$ cat src/rtl/pattern_det_pkg.sv
// Shared types for the serial window detector: rule selection and FSM state encodings.
package pattern_det_pkg;

  localparam int MODE_W = 2;

  typedef enum logic [MODE_W-1:0] {
    EXACT   = 2'b00,
    ATLEAST = 2'b01,
    MATCH   = 2'b10,
    RSVD    = 2'b11
  } det_mode_e;

  typedef enum logic [1:0] {
    IDLE = 2'b00,
    FILL = 2'b01,
    RUN  = 2'b10
  } det_state_e;

endpackage

$ cat src/rtl/sat_counter.sv
// Up-counter that sticks at its all-ones value; synchronous clear wins over increment.
module sat_counter #(
  parameter int W = 16
) (
  input  logic         clk,
  input  logic         rstb,
  input  logic         clr,
  input  logic         inc,
  output logic [W-1:0] count
);

  localparam logic [W-1:0] MAX = '1;

  always_ff @(posedge clk) begin
    if (!rstb) begin
      count <= '0;
    end else if (clr) begin
      count <= '0;
    end else if (inc && (count != MAX)) begin
      count <= count + W'(1);
    end
  end

endmodule

$ cat src/rtl/serial_window_detector.sv
// Sliding-window detector on a 1-bit stream: keeps the last WIN_LEN bits, flags windows that
// satisfy the selected rule and counts the flagged cycles.
module serial_window_detector
  import pattern_det_pkg::*;
#(
  parameter  int WIN_LEN = 3,
  parameter  int HIT_W   = 16,
  localparam int CNT_W   = $clog2(WIN_LEN + 1)
) (
  input  logic               clk,
  input  logic               rstb,
  input  logic               enable,
  input  logic               serial_in,
  input  logic [MODE_W-1:0]  mode,
  input  logic [CNT_W-1:0]   k_thresh,
  input  logic [WIN_LEN-1:0] match_pattern,
  input  logic [WIN_LEN-1:0] match_mask,
  input  logic               count_clr,
  output logic               detect,
  output logic               window_full,
  output logic [CNT_W-1:0]   ones_count,
  output logic [HIT_W-1:0]   hit_count,
  output det_state_e         state_dbg
);

  localparam logic [CNT_W-1:0] WIN_LEN_C = CNT_W'(WIN_LEN);

  det_state_e         state_q, state_d;
  logic [WIN_LEN-1:0] window_q, window_d;
  logic [CNT_W-1:0]   fill_q, fill_d;
  logic [CNT_W-1:0]   ones_q, ones_d;
  logic [CNT_W-1:0]   fill_inc;
  logic [CNT_W:0]     ones_sum;
  logic               drop_bit;
  logic               rule_hit;
  logic               detect_d;

  // Next window, fill level and popcount; enable low flushes everything back to IDLE.
  always_comb begin
    state_d  = state_q;
    window_d = window_q;
    fill_d   = fill_q;
    ones_d   = ones_q;
    fill_inc = fill_q + CNT_W'(1);
    drop_bit = (state_q == RUN) ? window_q[WIN_LEN-1] : 1'b0;
    ones_sum = {1'b0, ones_q} + {{CNT_W{1'b0}}, serial_in} - {{CNT_W{1'b0}}, drop_bit};

    if (!enable) begin
      state_d  = IDLE;
      window_d = '0;
      fill_d   = '0;
      ones_d   = '0;
    end else begin
      window_d = {window_q[WIN_LEN-2:0], serial_in};
      ones_d   = ones_sum[CNT_W-1:0];
      case (state_q)
        IDLE, FILL: begin
          fill_d  = fill_inc;
          state_d = (fill_inc == WIN_LEN_C) ? RUN : FILL;
        end
        RUN:     state_d = RUN;
        default: state_d = IDLE;
      endcase
    end
  end

  // Rules look at the window as it will be after this edge, so detect needs no extra stage.
  always_comb begin
    rule_hit = 1'b0;
    case (det_mode_e'(mode))
      EXACT:   rule_hit = (ones_d == k_thresh);
      ATLEAST: rule_hit = (ones_d >= k_thresh);
      MATCH:   rule_hit = (((window_d ^ match_pattern) & match_mask) == '0);
      default: rule_hit = 1'b0;
    endcase
    detect_d = enable && (state_d == RUN) && rule_hit;
  end

  always_ff @(posedge clk) begin
    if (!rstb) begin
      state_q  <= IDLE;
      window_q <= '0;
      fill_q   <= '0;
      ones_q   <= '0;
      detect   <= 1'b0;
    end else begin
      state_q  <= state_d;
      window_q <= window_d;
      fill_q   <= fill_d;
      ones_q   <= ones_d;
      detect   <= detect_d;
    end
  end

  assign window_full = (state_q == RUN);
  assign ones_count  = ones_q;
  assign state_dbg   = state_q;

  sat_counter #(
    .W(HIT_W)
  ) u_hit_counter (
    .clk   (clk),
    .rstb  (rstb),
    .clr   (count_clr),
    .inc   (detect_d),
    .count (hit_count)
  );

endmodule

$ cat config.mk
export PLATFORM = ihp-sg13g2
export DESIGN_NAME = serial_window_detector
export DESIGN_NICKNAME = d
export VERILOG_FILES = /design/src/rtl/pattern_det_pkg.sv /design/src/rtl/sat_counter.sv /design/src/rtl/serial_window_detector.sv
export SDC_FILE = /design/constraint.sdc
export NUM_CORES = 1
export LEC_CHECK = 0
export BUFFER_PORTS_ARGS = -buffer_cell sg13g2_buf_2
export CAP_MARGIN = 10
export CORE_MARGIN = 22
export CORE_UTILIZATION = 50
export DETAILED_ROUTE_END_ITERATION = 16
export GPL_ROUTABILITY_DRIVEN = 0
export MAX_ROUTING_LAYER = Metal4
export PLACE_DENSITY = 0.78
export SYNTH_ARGS = -nofsm -noshare
export SYNTH_HDL_FRONTEND = slang
export SYNTH_HIERARCHICAL = 1
export SYNTH_SLANG_ARGS = --single-unit
export TNS_END_PERCENT = 10
$ cat constraint.sdc
create_clock -name clk -period 2.45 [get_ports clk]
set_input_delay 0.49 -clock clk [delete_from_list [all_inputs] [get_ports clk]]
set_output_delay 0.49 -clock clk [all_outputs]
set_load 0.05 [all_outputs]
==> results of run 1 <==
==> sequential cells by signal, indices dropped and copies added, names as in the netlist <==
name and flops:
detect 1, fill_q 2, ones_count 2, state_dbg 2, u_hit_counter/count 16, window_q 3
==> logic make-up after synthesis <==
family	after synthesis	synth area share (%)
flip-flops	26	47.1
buffers and inverters	8	2.48
AND/OR/NAND/NOR	93	32.4
AO/OA/AOI/OAI	21	7.45
XOR/XNOR	6	3.22
multiplexers	10	6.72
other	2	0.537
==> stage by stage <==
step                power, mW  std cells  util [%]
finish                  0.799        234      62.5
detailed placement      0.638        227      60.9
global route            0.826        234      62.5
global placement        0.637        227      60.9
CTS                     0.805        234      62.5
floorplan               0.622        190         -
==> final cells by class <==
class / count / area [sq um] / area share, %
clock inverter: 2 / 10.9 / 0.332
inverter: 4 / 21.8 / 0.664
timing repair buffer: 41 / 363 / 11.1
sequential: 26 / 1270 / 38.9
multi-input combinational: 130 / 1350 / 41.1
tie: 26 / 189 / 5.76
clock buffer: 5 / 72.6 / 2.21
==> Yosys cell counts, types with 2 or more instances <==
library cell   n  share of area (%)
dfrbpq_1      26                 47
nor2_1        19                5.1
a21oi_1       15                5.0
nand2_1       14                3.8
nand3_1       12                4.0
and2_1        10                3.4
mux2_1        10                6.7
nor3_1         8                2.7
nand2b_1       7                2.4
xnor2_1        5                2.7
inv_1          4               0.81
nand4_1        4                1.6
o21ai_1        4                1.3
and4_1         3                1.6
buf_1          3               0.81
nor2b_1        3                1.0
or3_1          3                1.4
a221oi_1       2                1.1
and3_1         2               0.94
nor3_2         2                1.2
nor4_2         2                1.6
tiehi          2               0.54
==> where the power goes <==
group	switching, mW	internal [mW]
clock network	0.0902	0.0779
logic	0.0294	0.0214
registers	0.00229	0.578
==> layer usage <==
| layer | up-vias | part of all wire [%] |
|---|---|---|
| Metal2 | 532 | 60 |
| Metal3 | 11 | 39 |
| Metal1 | 710 | - |
| Metal5 | - | 0 |
| Metal4 | 0 | 0.99 |
==> worst max path at each step <==
| stage | startpoint | endpoint | slack, ns | depth (start not counted) |
|---|---|---|---|---|
| 2_1_floorplan | state_dbg[1] | u_hit_counter/count[10] | 0.32 | 10 |
| 3_3_place_gp | serial_in | u_hit_counter/count[14] | 0.23 | 11 |
| 3_5_place_dp | serial_in | u_hit_counter/count[14] | 0.18 | 11 |
| 4_1_cts | serial_in | u_hit_counter/count[14] | 0.39 | 11 |
| 5_1_grt | serial_in | u_hit_counter/count[15] | 0.25 | 11 |
| 6_report | serial_in | u_hit_counter/count[15] | 0.36 | 11 |
==> worst register-to-register path: stages, from the launching register on <==
cell,delay (ns)
dfrbpq_1,0.23
nand3b_1,0.17
xnor2_1,0.17
mux2_1,0.19
a221oi_1,0.15
and4_1,0.23
nand3_1,0.20
nor3_2,0.20
buf_1,0.17
nand3_1,0.10
a21oi_1,0.10
==> results.py, run 1 <==
metrics = {
    "clock_tree": {
        "clk_latency_ns": 0.20,
        "cts_buffers": 5,
        "cts_hold_buf": 0,
        "clk_pin_slew_ns": 0.05,
        "cts_sinks": 26,
        "cts.htree.levels": 2,
        "cts_resized": 0,
        "clockBufferDepth": 2,
        "post-cts-setup-buffers": 0,
        "cts_tree": "done",
        "cts_root_buffer": "buf_4",
    },
    "grt": {
        "grtUsagemetal4_pct": 0,
        "grtUsagemetal3_pct": 7.57,
        "antenna_found_initial": 0,
        "use_metal2_pct": 13.7,
        "grt_max_degree": 9,
        "busiest_layer": "Metal2",
        "grt_pass1_vias": 1250,
        "overflow": 0,
        "grt_usage_pct": 7.13,
        "grt_pass1_wl_mm": 7.86,
    },
    "sta": {
        "skew_ns": 0.00542,
        "fanout_violations": 0,
        "setup_viol_count_final": 0,
        "rsz0062_at_grt": "no",
        "timing.setup.tns_ns": 0,
        "fin_ws_ns": 0.357,
        "slew_viol_final": 0,
        "clock.fmax_mhz": 478,
        "worstMarginPinSlew_ns": 0.372,
        "hold-worst-slack_ns": 0.290,
        "fin_crit_sh_pct": 85.4,
        "maxSlewHeadroom_pct": 85.1,
        "period_needed_ns": 2.09,
        "finalHoldViolations": 0,
    },
    "layout": {
        "drive_gt1_share_pct": 20.1,
        "area_delta_synth_final_pct": 21.3,
        "final_cell_mix": "36 x buf_2, 26 x dfrbpq_1, 26 x tiehi",
        "finish.instance_area_sq_um": 3280,
        "final_nets": 249,
        "final_common_cell": "buf_2",
        "diodes": 0,
        "fillers": 275,
    },
    "critical_path": {
        "path_class": "in -> reg",
        "max_stage_delay_ns": 0.23,
        "arrival_ns": 2.16,
        "path_buf_inv": 2,
        "timing.rr.end": "u_hit_counter/count[15]",
        "cp-start-kind": "input pin",
        "critPathSlowestCell": "and4_1",
        "crit_chain": "buf_2 -> xnor2_1 -> xnor2_1 -> mux2_1 -> a221oi_1 -> and4_1 -> nand3_1 -> nor3_2 -> buf_1 -> nand3_1 -> a21oi_1",
        "r2r_start": "state_dbg[1]",
        "cp.required_ns": 2.51,
        "reg2reg_slack_ns": 0.40,
        "crit_fanout": 5,
        "cp_top_family": "simple AND/OR/NAND/NOR gates",
        "end_kind": "flop",
        "reg2regPathDepth": 10,
    },
    "worst_hold_path": {
        "hold_class": "reg -> reg",
        "worstHoldPathCells": 1,
        "min_to": "window_q[1]",
        "hold_path.startpoint": "window_q[0]",
    },
    "routing": {
        "drt-pass1-iter-count": 4,
        "ant_nets": 0,
        "metal2_length_mm": 2.89,
        "dr_wl_metal3_mm": 1.89,
        "wl_metal4_um": 48,
        "first_iter_violations": 73,
        "vias_per_cell": 5.35,
        "wl_per_cell_um": 20.6,
        "drc": 0,
        "vias": 1253,
        "drt_wl_total_mm": 4.83,
    },
    "flow_run": {
        "maxCapViolations": 0,
    },
    "floorplanning": {
        "die_y_um": 118,
        "die_w_um": 118,
        "die_area_sq_um": 13800,
        "rows": 19,
        "pin_count": 37,
        "start_util_pct": 51.6,
        "design.core.area_sq_um": 5240,
        "nWellTaps": 0,
    },
    "pwr": {
        "cellLeakagePower_nw": 138,
        "power.density_nw_per_um2": 244,
        "peakVddDrop_uv": 1210,
    },
    "synthesis": {
        "yosysSeqAreaShare_pct": 47.1,
        "ys.warnings.count": 4,
        "syn_inst": 166,
        "avgSynthCellArea_sq_um": 16.3,
        "ys_seq_elements": 26,
        "synth_ff_type": "dfrbpq_1",
        "synthesis.area_sq_um": 2700,
        "ys_types": 28,
    },
    "place": {
        "pre_cts_ws_ns": 0.181,
        "hpwl_mm": 3.93,
        "placed_area_sq_um": 3190,
        "io_buffers": 36,
    },
    "outcome": {
        "outcome": "finished, final reports clean",
    },
}
Power figures use the tool's default switching activity.
==> run 2, diff against run 1 <==
- CELL_PAD_IN_SITES_DETAIL_PLACEMENT: unset -> 0
- CELL_PAD_IN_SITES_GLOBAL_PLACEMENT: unset -> 1
- CORE_UTILIZATION: 50 -> 43
- PLACE_DENSITY: 0.78 -> 0.84
==> results.py, run 2 (same netlist as run 1, synthesis figures left out) <==
metrics = {
    "clock_tree": {
        "clk_latency_ns": 0.20,
        "cts.htree.levels": 2,
        "cts_buffers": 5,
        "cts_resized": 0,
        "post-cts-setup-buffers": 0,
        "clk_pin_slew_ns": 0.05,
        "cts_tree": "done",
        "clockBufferDepth": 2,
        "cts_sinks": 26,
        "cts_hold_buf": 0,
        "cts_root_buffer": "buf_4",
    },
    "floorplanning": {
        "rows": 20,
        "nWellTaps": 0,
        "design.core.area_sq_um": 5950,
        "start_util_pct": 45.4,
        "die_area_sq_um": 15200,
        "pin_count": 37,
        "die_w_um": 123,
        "die_y_um": 123,
    },
    "pwr": {
        "finalPower_mw": 0.803,
        "peakVddDrop_uv": 1470,
        "power.density_nw_per_um2": 245,
        "cellLeakagePower_nw": 176,
    },
    "layout": {
        "final_nets": 249,
        "finish.instance_area_sq_um": 3280,
        "diodes": 0,
        "drive_gt1_share_pct": 20.1,
        "final_common_cell": "buf_2",
        "final_cell_mix": "36 x buf_2, 26 x dfrbpq_1, 26 x tiehi",
        "top_register": "u_hit_counter/count",
        "final_core_util_pct": 55.1,
        "top_regs": "u_hit_counter/count: 16 flops, window_q: 3 flops",
        "largest_reg_flops": 16,
        "fin_cells": 234,
        "fillers": 360,
        "area_delta_synth_final_pct": 21.3,
    },
    "grt": {
        "overflow": 0,
        "antenna_found_initial": 0,
        "grt_usage_pct": 6.88,
        "grt_pass1_wl_mm": 8.50,
        "grt_pass1_vias": 1368,
        "grt_max_degree": 9,
    },
    "critical_path": {
        "cp.required_ns": 2.53,
        "cp-start-kind": "input pin",
        "arrival_ns": 2.20,
        "path_class": "in -> reg",
        "end_kind": "flop",
        "crit_fanout": 7,
    },
    "worst_hold_path": {
        "hold_class": "reg -> reg",
    },
    "sta": {
        "worstMarginPinSlew_ns": 0.399,
        "fin_ws_ns": 0.333,
        "maxSlewHeadroom_pct": 84.1,
        "fin_crit_sh_pct": 86.4,
        "finalHoldViolations": 0,
        "rsz0062_at_grt": "no",
        "clock.fmax_mhz": 472,
        "period_needed_ns": 2.12,
        "skew_ns": 0.00630,
        "fanout_violations": 0,
        "timing.setup.tns_ns": 0,
        "slew_viol_final": 0,
        "hold-worst-slack_ns": 0.279,
        "setup_viol_count_final": 0,
    },
    "outcome": {
        "outcome": "finished, final reports clean",
    },
    "place": {
        "placed_area_sq_um": 3190,
        "place_inst": 227,
        "pre_cts_ws_ns": 0.172,
        "io_buffers": 36,
        "hpwl_mm": 4.16,
    },
    "routing": {
        "dr_wl_metal3_mm": 2.18,
        "first_iter_violations": 51,
        "wl_per_cell_um": 22.1,
        "metal2_length_mm": 2.88,
        "wl_metal4_um": 120,
        "vias": 1304,
        "drt-pass1-iter-count": 4,
        "vias_per_cell": 5.57,
        "drc": 0,
        "ant_nets": 0,
        "drt_wl_total_mm": 5.18,
    },
    "flow_run": {
        "maxCapViolations": 0,
    },
}
[run 2: cell counts in the layout (fill, tap and decap cells not counted)]
Identical to the previous run, type by type.
[run 2: routing by layer]
metal   vias up  part of all wire, %  GRT usage, %
Metal1      711                    -             -
Metal2      573                   56          12.8
Metal3       20                   42          7.44
Metal4        0                  2.3         0.245
Metal5        -                    0             -
[run 2: final timing paths]
| kind | start | to | slack [ns] | cells after the start |
|---|---|---|---|---|
| min reg2reg | window_q[0] | window_q[1] | 0.28 | 1 |
| max | serial_in | u_hit_counter/count[14] | 0.33 | 11 |
| max reg2reg | state_dbg[1] | u_hit_counter/count[14] | 0.41 | 10 |
| min | window_q[0] | window_q[1] | 0.28 | 1 |
[run 2: cell type report]
type	instances	area [sq um]	area share, %
flip-flops and latches	26	1270	38.9
clock inverters	2	10.9	0.332
clock buffers	5	72.6	2.21
repair buffers	41	363	11.1
inverters	4	21.8	0.664
multi-input cells	130	1350	41.1
tie cells	26	189	5.76
[run 2: critical path, stage by stage]
cell and delay [ns]:
buf_2 0.08, nand2_1 0.06, mux2_1 0.14, nand4_1 0.14, a221oi_1 0.25, and4_1 0.25
nand3_1 0.21, nor3_2 0.16, buf_1 0.18, and4_1 0.18, nor3_1 0.04
[run 2: report_power, final]
group	internal, mW	switching, mW	total, mW
combinational	0.0214	0.0302	0.0516
clock	0.0780	0.0940	0.172
sequential	0.577	0.00214	0.579
